`src/rtl/hamming_correct_ctrl.sv`:
```
// Sequential Hamming(7,4) single-error-correcting receive controller.
// Optional corrected-word counter enabled by defining HAM_ERRCNT_EN.
module hamming_correct_ctrl #(
  parameter int CNT_W = 8
) (
  input  logic             clk,
  input  logic             rst,
  input  logic             in_valid,
  output logic             in_ready,
  input  logic [1:7]       in_code,
  output logic             out_valid,
  input  logic             out_ready,
  output logic [3:0]       out_data,
  output logic             out_err,
  output logic [2:0]       out_syn,
  output logic [CNT_W-1:0] err_cnt
);

  typedef enum logic [1:0] {
    IDLE = 2'd0,
    SYND = 2'd1,
    FIX  = 2'd2,
    HOLD = 2'd3
  } state_t;

  state_t     state_r, state_nxt_s;
  logic [1:7] code_r;
  logic [2:0] syn_r;
  logic       in_ready_r, out_valid_r, out_err_r;
  logic [3:0] out_data_r;
  logic [2:0] out_syn_r;

  // Syndrome {s2,s1,s0}: the position of a single flipped bit, 0 if clean.
  function automatic logic [2:0] calc_syn(input logic [1:7] c);
    return {c[4] ^ c[5] ^ c[6] ^ c[7],
            c[2] ^ c[3] ^ c[6] ^ c[7],
            c[1] ^ c[3] ^ c[5] ^ c[7]};
  endfunction

  // Data bits after XOR with the one-hot error mask; parity positions need no output.
  function automatic logic [3:0] fix_data(input logic [1:7] c, input logic [2:0] syn);
    return {c[7] ^ (syn == 3'd7),
            c[6] ^ (syn == 3'd6),
            c[5] ^ (syn == 3'd5),
            c[3] ^ (syn == 3'd3)};
  endfunction

  // Next-state logic.
  always_comb begin
    state_nxt_s = state_r;
    case (state_r)
      IDLE: begin
        if (in_valid) state_nxt_s = SYND;
        else          state_nxt_s = IDLE;
      end
      SYND:    state_nxt_s = FIX;
      FIX:     state_nxt_s = HOLD;
      HOLD: begin
        if (out_ready) state_nxt_s = IDLE;
        else           state_nxt_s = HOLD;
      end
      default: state_nxt_s = IDLE;
    endcase
  end

  // State, datapath and registered handshake outputs.
  always_ff @(posedge clk) begin
    if (rst) begin
      state_r     <= IDLE;
      code_r      <= 7'd0;
      syn_r       <= 3'd0;
      in_ready_r  <= 1'b1;
      out_valid_r <= 1'b0;
      out_data_r  <= 4'd0;
      out_err_r   <= 1'b0;
      out_syn_r   <= 3'd0;
    end else begin
      state_r     <= state_nxt_s;
      in_ready_r  <= (state_nxt_s == IDLE);
      out_valid_r <= (state_nxt_s == HOLD);
      case (state_r)
        IDLE: begin
          if (in_valid) code_r <= in_code;
          else          code_r <= code_r;
        end
        SYND: syn_r <= calc_syn(code_r);
        FIX: begin
          out_data_r <= fix_data(code_r, syn_r);
          out_err_r  <= (syn_r != 3'd0);
          out_syn_r  <= syn_r;
        end
        default: begin
          code_r <= code_r;
          syn_r  <= syn_r;
        end
      endcase
    end
  end

`ifdef HAM_ERRCNT_EN
  logic [CNT_W-1:0] err_cnt_r;

  // Saturating count of corrected words.
  always_ff @(posedge clk) begin
    if (rst) begin
      err_cnt_r <= {CNT_W{1'b0}};
    end else if ((state_r == FIX) && (syn_r != 3'd0) && (err_cnt_r != {CNT_W{1'b1}})) begin
      err_cnt_r <= err_cnt_r + CNT_W'(1);
    end else begin
      err_cnt_r <= err_cnt_r;
    end
  end

  assign err_cnt = err_cnt_r;
`else
  assign err_cnt = {CNT_W{1'b0}};
`endif

  assign in_ready  = in_ready_r;
  assign out_valid = out_valid_r;
  assign out_data  = out_data_r;
  assign out_err   = out_err_r;
  assign out_syn   = out_syn_r;

endmodule

```
`config.mk`:
```
export PLATFORM = asap7
export DESIGN_NAME = hamming_correct_ctrl
export DESIGN_NICKNAME = d
export VERILOG_FILES = /design/src/rtl/hamming_correct_ctrl.sv
export SDC_FILE = /design/constraint.sdc
export NUM_CORES = 1
export LEC_CHECK = 0
export BUFFER_PORTS_ARGS = -buffer_cell BUFx2_ASAP7_75t_R
export CORE_ASPECT_RATIO = 1.2
export CORE_MARGIN = 1
export CORE_UTILIZATION = 50
export CORNER = BC
export CTS_CLUSTER_SIZE = 12
export DETAILED_ROUTE_END_ITERATION = 12
export HOLD_SLACK_MARGIN = 2.0
export PLACE_DENSITY = 0.74
export REMOVE_ABC_BUFFERS = 1
export SLEW_MARGIN = 20
export SYNTH_ARGS = -nofsm -noshare
export SYNTH_HDL_FRONTEND = slang
export SYNTH_SLANG_ARGS = --single-unit
```
`constraint.sdc`:
```
# times in ps, capacitances in fF
create_clock -name clk -period 190 [get_ports clk]
set_clock_uncertainty 15 [all_clocks]
set_input_delay 38 -clock clk [delete_from_list [all_inputs] [get_ports clk]]
set_output_delay 38 -clock clk [all_outputs]
set_load 2 [all_outputs]
```
`asap7_excerpts/config.mk`:
```
# From asap7/config.mk (excerpt)
# A value set with ?= is a default, which the design's own settings replace.
export DONT_USE_CELLS          = *x1p*_ASAP7* *xp*_ASAP7*
export DONT_USE_CELLS          += SDF* ICG*
export PLACE_DENSITY ?= 0.60
export MIN_ROUTING_LAYER       ?= M2
export MIN_CLK_ROUTING_LAYER   ?= M4
export MAX_ROUTING_LAYER       ?= M7
```
`asap7_excerpts/tech.lef`:
```
# From asap7/lef/asap7_tech_1x_201209.lef (excerpt)
LAYER M2
  TYPE ROUTING ;
  DIRECTION HORIZONTAL ;
  WIDTH 0.018 ;
  PITCH 0.045 0.036 ;
END M2
LAYER M3
  TYPE ROUTING ;
  DIRECTION VERTICAL ;
  PITCH 0.036 ;
  WIDTH 0.018 ;
END M3
LAYER M4
  TYPE ROUTING ;
  DIRECTION HORIZONTAL ;
  PITCH 0.048 ;
  WIDTH 0.024 ;
END M4
LAYER M5
  TYPE ROUTING ;
  DIRECTION VERTICAL ;
  PITCH 0.048 ;
  WIDTH 0.024 ;
END M5
LAYER M6
  TYPE ROUTING ;
  DIRECTION HORIZONTAL ;
  PITCH 0.064 ;
  WIDTH 0.032 ;
END M6
LAYER M7
  TYPE ROUTING ;
  DIRECTION VERTICAL ;
  PITCH 0.064 ;
  WIDTH 0.032 ;
  TYPE ROUTING ;
  DIRECTION VERTICAL ;
END M7
# From asap7/lef/asap7sc7p5t_28_R_1x_220121a.lef (excerpt)
SITE asap7sc7p5t
  CLASS CORE ;
  SIZE 0.054 BY 0.270 ;
END asap7sc7p5t
```
`asap7_excerpts/setRC.tcl`:
```
# From asap7/setRC.tcl (excerpt)
# Resistance in kohm and capacitance in fF, per um of wire. Final timing uses extracted values instead.
set_layer_rc -layer M2 -resistance 4.62311E-02 -capacitance 1.84542E-01
set_layer_rc -layer M3 -resistance 3.63251E-02 -capacitance 1.53955E-01
set_layer_rc -layer M4 -resistance 2.03083E-02 -capacitance 1.89434E-01
set_layer_rc -layer M5 -resistance 1.93005E-02 -capacitance 1.71593E-01
set_layer_rc -layer M6 -resistance 1.18619E-02 -capacitance 1.76146E-01
set_layer_rc -layer M7 -resistance 1.25311E-02 -capacitance 1.47030E-01
set_wire_rc -signal -resistance 3.23151E-02 -capacitance 1.73323E-01
set_wire_rc -clock -resistance 5.13971E-02 -capacitance 1.44549E-01
```
`asap7_excerpts/cells.lib`:
```
/* Excerpt of the cell library that the flow read, with its values unchanged. Cells: for some kinds
   of gate, the type with the most instances after synthesis of run 1. It also covers part of the
   worst setup path after layout of run 1. Some of that path's arcs have their delay table, with
   only the index points near the path's slews and loads. All files have the units and conditions of
   the first. Other cells, attributes and tables are omitted. */
/* asap7/lib/NLDM/asap7sc7p5t_INVBUF_RVT_FF_nldm_220122.lib.gz */
library (asap7sc7p5t_INVBUF_RVT_FF_nldm_211120) {
  delay_model : table_lookup;
  capacitive_load_unit (1,ff);
  leakage_power_unit : "1pW";
  time_unit : "1ps";
  voltage_unit : "1V";
  input_threshold_pct_fall : 50;
  input_threshold_pct_rise : 50;
  nom_temperature : 0;
  nom_voltage : 0.77;
  output_threshold_pct_fall : 50;
  output_threshold_pct_rise : 50;
  slew_lower_threshold_pct_fall : 10;
  slew_lower_threshold_pct_rise : 10;
  slew_upper_threshold_pct_fall : 90;
  slew_upper_threshold_pct_rise : 90;
  operating_conditions (PVT_0P77V_0C) {
    process : 1;
    temperature : 0;
    voltage : 0.77;
  }
  cell (BUFx2_ASAP7_75t_R) {
    area : 0.0729;
    leakage_power () {
      value : 86.9786;
    }
    pin (Y) {
      direction : output;
      function : "A";
      max_capacitance : 92.16;
    }
    pin (A) {
      direction : input;
      capacitance : 0.577042;
    }
  }
  cell (INVx1_ASAP7_75t_R) {
    area : 0.04374;
    leakage_power () {
      value : 32.6162;
    }
    pin (Y) {
      direction : output;
      function : "!A";
      max_capacitance : 46.08;
    }
    pin (A) {
      direction : input;
      capacitance : 0.683716;
    }
  }
}
/* asap7/lib/NLDM/asap7sc7p5t_OA_RVT_FF_nldm_211120.lib.gz */
library (asap7sc7p5t_OA_RVT_FF_nldm_211120) {
  lu_table_template (delay_template_7x7_x1) {
    variable_1 : input_net_transition;
    variable_2 : total_output_net_capacitance;
  }
  cell (OA211x2_ASAP7_75t_R) {
    area : 0.11664;
    leakage_power () {
      value : 109.87;
    }
    pin (Y) {
      direction : output;
      function : "(A1 * B * C) + (A2 * B * C)";
      max_capacitance : 92.16;
      timing () {
        related_pin : "A2";
        timing_sense : positive_unate;
        timing_type : combinational;
        cell_rise (delay_template_7x7_x1) {
          index_1 ("20, 40, 80");
          index_2 ("1.44, 2.88");
          values ( \
            "22.9453, 25.7867", \
            "27.1119, 30.025", \
            "32.6219, 35.5712" \
          );
        }
      }
    }
    pin (A1) {
      direction : input;
      capacitance : 0.541166;
    }
    pin (A2) {
      direction : input;
      capacitance : 0.570419;
    }
    pin (B) {
      direction : input;
      capacitance : 0.437017;
    }
    pin (C) {
      direction : input;
      capacitance : 0.447261;
    }
  }
}
/* asap7/lib/NLDM/asap7sc7p5t_SIMPLE_RVT_FF_nldm_211120.lib.gz */
library (asap7sc7p5t_SIMPLE_RVT_FF_nldm_250407) {
  lu_table_template (delay_template_7x7) {
    variable_1 : input_net_transition;
    variable_2 : total_output_net_capacitance;
  }
  cell (NAND2x1_ASAP7_75t_R) {
    area : 0.08748;
    cell_leakage_power : 73.0228;
    leakage_power () {
      value : 73.0228;
    }
    pin (Y) {
      direction : output;
      function : "(!A) + (!B)";
      max_capacitance : 46.08;
    }
    pin (A) {
      direction : input;
      capacitance : 1.07898;
    }
    pin (B) {
      direction : input;
      capacitance : 1.08055;
    }
  }
  cell (NAND3x2_ASAP7_75t_R) {
    area : 0.2916;
    pin (Y) {
      direction : output;
      function : "(!A) + (!B) + (!C)";
      max_capacitance : 92.16;
      timing () {
        related_pin : "A";
        timing_sense : negative_unate;
        timing_type : combinational;
        cell_rise (delay_template_7x7) {
          index_1 ("40, 80");
          index_2 ("11.52, 23.04");
          values ( \
            "33.3329, 49.006", \
            "44.3889, 62.7977" \
          );
        }
      }
    }
    pin (A) {
      direction : input;
      capacitance : 2.8911;
    }
    pin (B) {
      direction : input;
      capacitance : 2.82094;
    }
    pin (C) {
      direction : input;
      capacitance : 2.6173;
    }
  }
}
/* asap7/lib/NLDM/asap7sc7p5t_SEQ_RVT_FF_nldm_220123.lib */
library (asap7sc7p5t_SEQ_RVT_FF_nldm_220123) {
  lu_table_template (delay_template_7x7) {
    variable_1 : input_net_transition;
    variable_2 : total_output_net_capacitance;
  }
  cell (DFFHQNx1_ASAP7_75t_R) {
    area : 0.2916;
    leakage_power () {
      value : 150.698;
    }
    pin (QN) {
      direction : output;
      function : "IQN";
      max_capacitance : 46.08;
      timing () {
        related_pin : "CLK";
        timing_sense : non_unate;
        timing_type : rising_edge;
        cell_fall (delay_template_7x7) {
          index_1 ("20, 40");
          index_2 ("5.76, 11.52, 23.04");
          values ( \
            "54.6668, 69.46, 96.7046", \
            "58.5865, 73.3693, 100.627" \
          );
        }
      }
    }
    pin (CLK) {
      direction : input;
      capacitance : 0.52201;
    }
    pin (D) {
      direction : input;
      capacitance : 0.62135;
    }
    ff (IQN,IQNN) {
      clocked_on : "CLK";
      next_state : "!D";
    }
  }
}
```
Yosys cells after proc, flatten, opt, wreduce, memory -nomap -nowiden:

Index checks and enable logic that the tools add are counted.

* bits in registers: 22
* bits of input ports: 11
* logic and storage cells: 36

* equal/unequal tests: 8
* mux-type cells: 3
* bitwise gates (word level): 13
* reduce and logical (&&, ||, !) cells: 4

Operator list (count)
* $xor 1x1->1: 13
* $eq 3x3->1 const B: 3
* $pmux 2 s4: 1
* $eq 2x2->1 const B: 3
* $logic_not 2->1: 2
* $eq 3x2->1 const B: 1
* $reduce_bool 3->1: 1
* $eq 2x1->1 const B: 1
* $mux 2: 1
* $reduce_and 2->1: 1
* $mux 1: 1

Depth between registers and ports, before layout:

Gate-level depths: netlist of run 1.

* depth in word-level cells: 3
* gate-level depth with buffers: 5

Worst setup path before layout of run 1:

OpenSTA, ideal clock, no wires.

* kind: register to register
* start point: register state_r[0]
* end point: register out_data_r[0] (netlist: out_data[0])
* setup time: 15.4 ps
* data arrival time: 119.3 ps
* data required time: 159.6 ps
* path slack: 40.3 ps
* cell stages (with the launch flop): 4
* buffers on the path: 1
* cells stage by stage: DFFHQNx1 > BUFx2 > AND3x1 > AO32x1

* word-level cells in the longest chain between the ends: 1

RTL lines
* start, declared: line 26 `state_t state_r, state_nxt_s;`
* start signal, assigned: line 78 `state_r <= state_nxt_s;`
* $eq 2x2->1: line 81 `case (state_r)`
* end signal, assigned: line 88 `out_data_r <= fix_data(code_r, syn_r);`
* end, declared: line 30 `logic [3:0] out_data_r;`

No other way between the ends.
A chain may end at the register's enable or synchronous reset.

Worst setup path in the final report of run 1:

* start point: register state_r[1]
* end point: register code_r[3] (netlist bit)

* word-level cells in the longest chain between the ends: 2

RTL lines
* $logic_not 2->1: line 81
* $reduce_and 2->1 (no source line)
* end signal, assigned: line 83 `if (in_valid) code_r <= in_code;`
* end signal, assigned: line 84 `else code_r <= code_r;`
* end signal, assigned: line 93 `code_r <= code_r;`
* end, declared: line 27 `logic [1:7] code_r;`

No other way between the ends.

Use of the excerpt's cells after synthesis of run 1:

Instances and area
* DFFHQNx1: count 22, area 6.415 µm²
* INVx1: count 16, area 0.700 µm²
* OA211x2: count 12, area 1.400 µm²
* BUFx2: count 10, area 0.729 µm²
* NAND2x1: count 8, area 0.700 µm²
* NAND3x2: count 1, area 0.292 µm²
* other types (20): count 51, area 6.080 µm²
* all cells: count 120, area 16.315 µm²

Cell delays on the worst setup path of the routed design of run 1:

With extracted wires. A load is pins plus wire; the timer also models wire resistance, so a delay can differ from the table's value at that load.

* kind: register to register
* launch clock arrival: 35.6 ps

Arc by arc
* DFFHQNx1: timing arc CLK -> QN, edges rise -> fall, input wire delay 0.0 ps, slew at the input 27.7 ps, output load 10.28 fF, cell delay 67.0 ps
* NAND3x2: timing arc A -> Y, edges fall -> rise, input wire delay 1.4 ps, slew at the input 63.5 ps, output load 12.92 fF, cell delay 40.9 ps
* OA211x2: timing arc A2 -> Y, edges rise -> rise, input wire delay 3.0 ps, slew at the input 55.9 ps, output load 0.77 fF, cell delay 27.9 ps

* data arrival time: 175.8 ps
* data required time: 203.2 ps
* path slack: 27.4 ps

==> metrics.cfg, run 1 <==
[placement]
placed_cells = 179
dp_hpwl_um = 182
gp_congestion = 0.469
port_buffers = 20

[route]
dr_wl_m4_um = 20
wl_m2_um = 76
wirelength_um = 231
vias = 987
drt_iter0_drc = 25
m3_length_um = 120
antenna_left = 0
via_per_inst = 5.39
firstDrtPassIters = 3
wl_per_cell_um = 1.26
drc = 0

[clock_tree]
cts_buffers = 3
postCtsHoldBufs = 0
post_cts_resized = 0
clkSlewWorstSetupHoldPaths_ps = 28
cts_tree = done
clock-sinks = 22
root_buffer = BUFx2
clk_latency_ps = 36
clockBufferDepth = 2
cts_setup_buffers = 0
htreeDepth = 1

[timing]
setup_viol = 0
fin_crit_sh_pct = 85.6
tightest_slew_ps = 70.6
slew_headroom_pct = 77.9
fin_crit_ps = 163
final-hold-violation-count = 0
hold_ws_ps = 4.62
fmax_mhz = 6150
setup_tns_ps = 0
rsz0062_at_grt = false
final_max_slew_viol_count = 0

[synth]
yosysTopAreaCell = DFFHQNx1
ys_seq_elements = 22
ys_seq_area_share_pct = 39.3
synthCells = 120
synth_area_um2 = 16.3
yosysUniqueCellTypes = 26
synth_area_leaders = DFFHQNx1 39%, OA211x2 8.6%, XNOR2x2 4.9%
yosys_warnings = 1
syn_area_per_cell_um2 = 0.136
synth_top_cell_area_share_pct = 39.3

[global_route]
grt_max_degree = 16
gr-usage-m3_pct = 10.9
grt_use_m4_pct = 2.51
grt_pass1_vias = 1031
grtUsagem2_pct = 9.27
grt_busiest_layer = M3
grt_pass1_wl_um = 406
grt_util_all_layers_pct = 5.32
grt.overflow.total = 0

[floorplanning]
pin_count = 29
core-area_um2 = 30.8
start_util_pct = 53.0
dieArea_um2 = 59.6
rows = 22
die_h_um = 8.26
die_x_um = 7.21

[critical_path]
r2r_slack_ps = 27
slowest_stage = DFFHQNx1
arrival_ps = 176
worstPathRequired_ps = 203
path_max_fanout = 14
crit_type = reg -> reg
cp-end-kind = register
cp_cell_sequence = NAND3x2, OA211x2
path_buf_inv = 0
start_kind = register
path_delay_family = flip-flops
cpPeakStageDelay_ps = 67

[layout]
syn_to_final_growth_pct = 13.8
drive_gt1_share_pct = 42.4
diodes = 0
fin_cells = 183
fillers = 196
fin_nets = 151

[pwr]
ir_worst_vdd_v = 0.0116
power_density_nw_per_um2 = 24700
leakagePower_nw = 10.6

[run_status]
status = complete, no violations

[min_path]
min_path_type = in -> reg

[flow_run]
cap_viol_max_count = 0

==> path summary, 6_finish.rpt <==
check        startpoint        end  cells past startpoint
max          state_r[1]  code_r[3]                      2
min reg2reg     out_err    out_err                      1
max reg2reg  state_r[1]  code_r[3]                      2
min          in_code[5]  code_r[5]                      2
==> sequential cells by signal, indices dropped and copies added, names as in the netlist <==
signal and count:
code_r 7, in_ready 1, out_data 4, out_err 1, out_syn 3, out_valid 1
state_r 2, syn_r 3
==> layer usage <==
metal	part of all wire, %	vias to the layer above
M6	0	0
M7	0	-
M2	33	503
M3	52	42
M5	6.1	0
M1	-	422
M4	8.7	20
==> report_power, final <==
group / internal [mW] / switching (mW)
Sequential: 0.205 / 0.0244
Clock: 0.0342 / 0.0552
Combinational: 0.0789 / 0.0597
==> cell type report <==
class	count	area, um2	share of cell area [%]
clock buffer	4	0.335	1.81
tie	8	0.350	1.89
sequential	22	6.42	34.6
tap	44	1.28	6.91
timing repair buffer	22	1.63	8.80
multi-input combinational	65	7.67	41.3
inverter	18	0.875	4.71
==> synthesized netlist by cell type <==
library cell,instances
AND3x1,2
AO21x2,1
BUFx2,10
DFFHQNx1,22
OA21x2,3
AND5x1,1
NAND2x1,8
INVx6,1
TIELOx1,1
OR2x2,3
XOR2x2,4
INVx2,1
NAND3x2,1
AND2x2,1
NOR2x1,3
AO21x1,6
AOI211x1,4
BUFx6f,4
AO31x2,1
OA211x2,12
XNOR2x2,5
OAI21x1,3
OR3x1,3
OR4x1,1
INVx1,16
AO32x1,3
==> cell families (layout without fill, tap and decap cells) <==
logic type / count (synthesis) / count (layout) / synth area share (%)
XOR/XNOR: 9 / 9 / 8.85
buffers and inverters: 32 / 44 / 13.4
AO/OA/AOI/OAI: 33 / 33 / 24.3
other: 1 / 8 / 0.268
flip-flops: 22 / 22 / 39.3
AND/OR/NAND/NOR: 23 / 23 / 13.9
==> stage by stage <==
stage | setup slack [ps] | util, % | total power [mW] | instance area [um2]
6_report | 27.4 | 60.3 | 0.458 | 18.6
5_1_grt | 21.9 | 60.3 | 0.472 | 18.6
4_1_cts | 28.7 | 60.3 | 0.461 | 18.6
3_5_place_dp | 25.7 | 59.2 | 0.376 | 18.2
3_3_place_gp | 28.1 | 59.2 | 0.374 | 18.2
2_1_floorplan | 27.6 | - | 0.351 | 15.3
==> cells in the final DEF, fill, tap and decap left out, drive strengths merged <==
| master | netlist | layout |
|---|---|---|
| AND2 | 1 | 1 |
| AND3 | 2 | 2 |
| AND5 | 1 | 1 |
| AO21 | 7 | 7 |
| AO31 | 1 | 1 |
| AO32 | 3 | 3 |
| AOI211 | 4 | 4 |
| BUF | 14 | 26 |
| DFFHQN | 22 | 22 |
| INV | 18 | 18 |
| NAND2 | 8 | 8 |
| NAND3 | 1 | 1 |
| NOR2 | 3 | 3 |
| OA21 | 3 | 3 |
| OA211 | 12 | 12 |
| OAI21 | 3 | 3 |
| OR2 | 3 | 3 |
| OR3 | 3 | 3 |
| OR4 | 1 | 1 |
| TIELO | 1 | 8 |
| XNOR2 | 5 | 5 |
| XOR2 | 4 | 4 |
Power figures use the tool's default switching activity.
==> run 2, diff against run 1 <==
CORE_UTILIZATION = 45   (was 50)
PLACE_DENSITY = 0.66   (was 0.74)
==> metrics.cfg, run 2 (synthesis gave the netlist of run 1 again) <==
[clock_tree]
clock-sinks = 22  ; unchanged
cts_tree = done
clkSlewWorstSetupHoldPaths_ps = 26  ; -2 ps
cts_buffers = 3  ; unchanged
postCtsHoldBufs = 0  ; unchanged
clockBufferDepth = 2  ; unchanged
clk_latency_ps = 34  ; about the same
post_cts_resized = 0  ; unchanged
htreeDepth = 1  ; unchanged
root_buffer = BUFx2
cts_setup_buffers = 0  ; unchanged

[route]
wl_m2_um = 86  ; +13%
drc = 0  ; unchanged
wirelength_um = 251  ; +8.7%
drt_iter0_drc = 30  ; +20%
firstDrtPassIters = 2  ; -1
m3_length_um = 132  ; +10%
wl_per_cell_um = 1.35  ; +6.9%
antenna_left = 0  ; unchanged
dr_wl_m4_um = 18  ; -10%
vias = 1027  ; +4.1%
via_per_inst = 5.52  ; +2.4%

[floorplanning]
core-area_um2 = 35.3  ; +15%
rows = 24  ; +9.1%
start_util_pct = 46.2  ; -6.8 points
die_h_um = 8.60  ; +4.1%
die_x_um = 7.50  ; +3.9%
dieArea_um2 = 64.4  ; +8.2%
pin_count = 29  ; unchanged

[critical_path]
arrival_ps = 181  ; +6 ps
crit_type = reg -> reg
critPathLaunch = state_r[1]
worstPathRequired_ps = 210  ; +7 ps
cp-end-kind = register
slowest_stage = DFFHQNx1
path_max_fanout = 14  ; unchanged
cp_cell_sequence = NAND3x2, NAND2x1, OA211x2
cpPeakStageDelay_ps = 67  ; about the same
r2r-start = state_r[1]
start_kind = register

[placement]
placedInstanceArea_um2 = 18.3  ; +0.64%
port_buffers = 20  ; unchanged
gp_congestion = 0.498  ; +6.1%
dp_hpwl_um = 197  ; +8.1%

[global_route]
grt_pass1_wl_um = 413  ; +1.7%
grt_pass1_vias = 1012  ; -1.8%
grt.overflow.total = 0  ; unchanged
grt_max_degree = 16  ; unchanged
grt_util_all_layers_pct = 4.91  ; -0.41 points

[pwr]
leakagePower_nw = 10.5  ; -0.82%
ir_worst_vdd_v = 0.00752  ; -35%
power_density_nw_per_um2 = 23800  ; -3.5%

[layout]
final_cell_mix = 23 x BUFx2, 22 x DFFHQNx1, 16 x INVx1
mostFrequentLayoutCell = BUFx2
drive_gt1_share_pct = 42.0  ; -0.42 points
fillers = 202  ; +3.1%
multi_input_area_um2 = 7.67  ; unchanged
syn_to_final_growth_pct = 13.8  ; unchanged
largest_reg_flops = 7  ; unchanged
top_register = code_r
fin_nets = 151  ; unchanged
diodes = 0  ; unchanged
seq_area_um2 = 6.42  ; unchanged
fin_area_um2 = 18.6  ; unchanged

[min_path]
worstHoldStart = in_code[6]
min_path_type = in -> reg

[flow_run]
cap_viol_max_count = 0  ; unchanged

[timing]
final-hold-violation-count = 0  ; unchanged
tightest_slew_ps = 69.8  ; -0.784 ps
fmax_mhz = 6200  ; +0.80%
final_max_slew_viol_count = 0  ; unchanged
fin_crit_ps = 161  ; -1.29 ps
slew_headroom_pct = 78.2  ; +0.24 points
setup_viol = 0  ; unchanged
fin_crit_sh_pct = 84.9  ; -0.68 points
setup_tns_ps = 0  ; unchanged
rsz0062_at_grt = false

[run_status]
status = complete, no violations

-- run 2: cell count changes in the layout (fill, tap and decap cells not counted), sizes merged --
cell  before  now
BUF       26   25
-- run 2: area by class of cell --
| cell class | instances | share of cell area [%] |
|---|---|---|
| inverter | 18 | 4.71 |
| tap | 48 | 7.54 |
| timing repair buffer | 22 | 8.80 |
| tie | 8 | 1.89 |
| clock buffer | 3 | 1.18 |
| multi-input combinational | 65 | 41.3 |
| sequential | 22 | 34.6 |
-- run 2: worst paths after layout --
check	endpoint	slack [ps]	depth (start not counted)
worst max-delay path	code_r[2]	29	3
worst min-delay path	code_r[6]	6	2
worst max register to register	code_r[2]	29	3
worst min register to register	out_err	27	1
-- run 2: power by group --
part	total, mW	switching [mW]	internal [mW]
clock network	0.0723	0.0506	0.0217
registers	0.230	0.0252	0.205
logic	0.139	0.0601	0.0789
-- run 2: metal layers --
metal,global-route usage [%],share of wire (%)
M7,0,0
M6,0,0
M5,1.97,5.2
M4,1.90,7.2
M3,11.0,53
M2,8.66,34
-- run 2: worst max-delay path: cells and delay by family (launching register included) --
family / cells / cell delay, ps
flops: 1 / 67
simple gates: 2 / 50
compound gates: 1 / 27
-- run 2: per-stage QoR --
| stage | hold WS [ps] | total power, mW | setup WS [ps] | utilization, % | instances |
|---|---|---|---|---|---|
| after floorplan | 18.3 | 0.351 | 27.6 | - | 113 |
| after global placement | 25.4 | 0.375 | 27.9 | 51.9 | 183 |
| after detailed placement | 25.7 | 0.377 | 25.5 | 51.9 | 183 |
| after CTS | 5.55 | 0.444 | 29.4 | 52.5 | 186 |
| after global routing | 3.53 | 0.456 | 23.6 | 52.5 | 186 |
| final | 5.85 | 0.442 | 28.7 | 52.5 | 186 |
==> run 3, diff against run 2 <==
ABC_AREA = 1   (was not set)
clock period = 160 ps   (was 190 ps; I/O delays follow)
==> metrics.cfg, run 3 <==
[run_status]
status = complete, no violations

[timing]
fmax_mhz = 6610  ; +6.7%
tightest_slew_ps = 60.9  ; -8.91 ps
setup_viol = 0  ; unchanged
fin_ws_ps = 8.81  ; -19.8 ps
setup_tns_ps = 0  ; unchanged
rsz0062_at_grt = false
final-hold-violation-count = 0  ; unchanged
fin_crit_sh_pct = 94.5  ; +9.6 points
final_max_slew_viol_count = 0  ; unchanged
fin_crit_ps = 151  ; -10.2 ps
slew_headroom_pct = 81.0  ; +2.8 points

[global_route]
grt_pass1_wl_um = 438  ; +6.1%
grt.overflow.total = 0  ; unchanged
grt_max_degree = 14  ; -2
grt_util_all_layers_pct = 5.07  ; +0.16 points
grt_pass1_vias = 1108  ; +9.5%

[synth]
synthCells = 137  ; +14%
synth_area_um2 = 17.3  ; +5.9%
yosysTopAreaCell = DFFHQNx1
synth_area_leaders = DFFHQNx1 37%, AOI21x1 13%, INVx1 6.6%
synthArstFlopShare_pct = 0  ; unchanged
ys_seq_elements = 22  ; unchanged
synth_top_cell_area_share_pct = 37.1  ; -2.2 points
ys_seq_area_share_pct = 37.1  ; -2.2 points
synth_common_cells = 26 x INVx1, 22 x DFFHQNx1, 19 x AOI21x1
syn_area_per_cell_um2 = 0.126  ; -7.2%
yosysUniqueCellTypes = 22  ; -15%
yosys_warnings = 1  ; unchanged
yosysMostFrequentCell = INVx1
ys.flop_type = DFFHQNx1

[clock_tree]
cts_buffers = 3  ; unchanged
clock-sinks = 22  ; unchanged
cts_tree = done
clockBufferDepth = 2  ; unchanged
clk_latency_ps = 36  ; about the same
htreeDepth = 1  ; unchanged
post_cts_resized = 0  ; unchanged
clkSlewWorstSetupHoldPaths_ps = 29  ; +3 ps
root_buffer = BUFx2

[placement]
gp_congestion = 0.501  ; +0.50%
port_buffers = 20  ; unchanged
dp_hpwl_um = 205  ; +4.0%
placedInstanceArea_um2 = 19.9  ; +8.5%
post-place-ws_ps = 8.45  ; -17.1 ps

[critical_path]
r2r_slack_ps = 9  ; -20 ps
arrival_ps = 164  ; -17 ps
crit_type = reg -> reg
critPathLaunch = state_r[1]
worstPathRequired_ps = 173  ; -37 ps
path_max_fanout = 13  ; -1
rr_endpoint = out_syn[0]
cp-end-kind = register
worstRegToRegCells = 4  ; +1
r2r-start = state_r[1]
start_kind = register
endpoint = out_syn[0]

[layout]
mostFrequentLayoutCell = BUFx2
drive_gt1_share_pct = 41.4  ; -0.61 points
final_cell_mix = 33 x BUFx2, 26 x INVx1, 22 x DFFHQNx1
fin_nets = 181  ; +20%
syn_to_final_growth_pct = 21.1
largest_reg_flops = 7  ; unchanged
top_register = code_r
diodes = 0  ; unchanged
fin_area_um2 = 20.9  ; +13%

[route]
vias = 1077  ; +4.9%
drt_iter0_drc = 16  ; -47%
via_per_inst = 4.96  ; -10%
drc = 0  ; unchanged
firstDrtPassIters = 2  ; unchanged
wirelength_um = 251  ; unchanged
wl_per_cell_um = 1.16  ; -14%
antenna_left = 0  ; unchanged

[floorplanning]
die_x_um = 7.66  ; +2.1%
die_h_um = 8.79  ; +2.2%
start_util_pct = 47.5  ; +1.3 points
core-area_um2 = 36.4  ; +3.0%
dieArea_um2 = 67.3  ; +4.4%
pin_count = 29  ; unchanged
rows = 24  ; unchanged

[min_path]
min_path_type = in -> reg

[pwr]
power_density_nw_per_um2 = 25100  ; +5.3%
leakagePower_nw = 11.4  ; +7.9%
power.total_uw = 524  ; +19%
ir_worst_vdd_v = 0.0102  ; +35%

[flow_run]
cap_viol_max_count = 0  ; unchanged

[run 3: cell types whose count changed after synthesis, sizes merged, moves of 7 or more]
cell | previous run | this run
AO21 | 7 | 18
AOI21 | 0 | 19
INV | 18 | 27
NOR2 | 3 | 10
OA211 | 12 | 0
[run 3: metrics by stage]
stage          hold WS (ps)  instances  util (%)
3_3_place_gp           30.0        203      54.7
5_1_grt                5.58        217      57.5
4_1_cts                5.83        217      57.5
3_5_place_dp           30.4        203      54.7
2_1_floorplan          11.7        130         -
6_report               6.14        217      57.5
[run 3: power by group]
part	switching (mW)	internal, mW	leakage (nW)
logic	0.0830	0.0871	7.65
clock network	0.0676	0.0293	0.179
registers	0.0209	0.236	3.55
total	0.172	0.353	11.4
[run 3: cell families (layout without fill, tap and decap cells)]
kind of cell / count (synthesis) / after routing / synth area share (%)
flip-flops: 22 / 22 / 37.1
AND/OR/NAND/NOR: 21 / 21 / 15.0
AO/OA/AOI/OAI: 44 / 44 / 26.8
buffers and inverters: 41 / 66 / 13.4
XOR/XNOR: 8 / 8 / 7.43
other: 1 / 8 / 0.253
[run 3: critical path, stage by stage, from the launching register on]
cell and delay, ps:
DFFHQNx1 50, INVx4 13, NAND2x2 25, INVx1 26
AOI21x1 12
[run 3: worst min-delay path by stage]
stage                          start          end  slack [ps]  cells past startpoint
final                            rst  out_data[3]           6                      3
after global routing             rst  out_data[2]           6                      3
after CTS                        rst  out_data[3]           6                      3
after detailed placement  out_syn[1]   out_syn[1]          30                      2
after global placement    out_syn[2]   out_syn[2]          30                      2
after floorplan                  rst   state_r[0]          12                      1
[run 3: layout make-up]
cell class | count | area [um2]
clock buffer | 3 | 0.219
tap | 48 | 1.40
multi-input combinational | 73 | 8.50
sequential | 22 | 6.42
clock inverter | 1 | 0.0729
timing repair buffer | 35 | 2.74
fill | 239 | 15.5
tie | 8 | 0.350
inverter | 27 | 1.22
[run 3: routing by layer]
layer / GRT usage [%] / vias to the layer above / wire length (um)
M1: - / 474 / -
M2: 8.20 / 550 / 86
M3: 11.3 / 36 / 131
M4: 1.55 / 17 / 15
M5: 3.40 / 0 / 18
M6: 0 / 0 / 0
M7: 0 / - / 0
[run 3: what timing repair did]
item                                   4_1_cts  5_1_grt
endpoints found under the hold margin        9        0
setup buffers                                0        0
hold buffers                                10        0
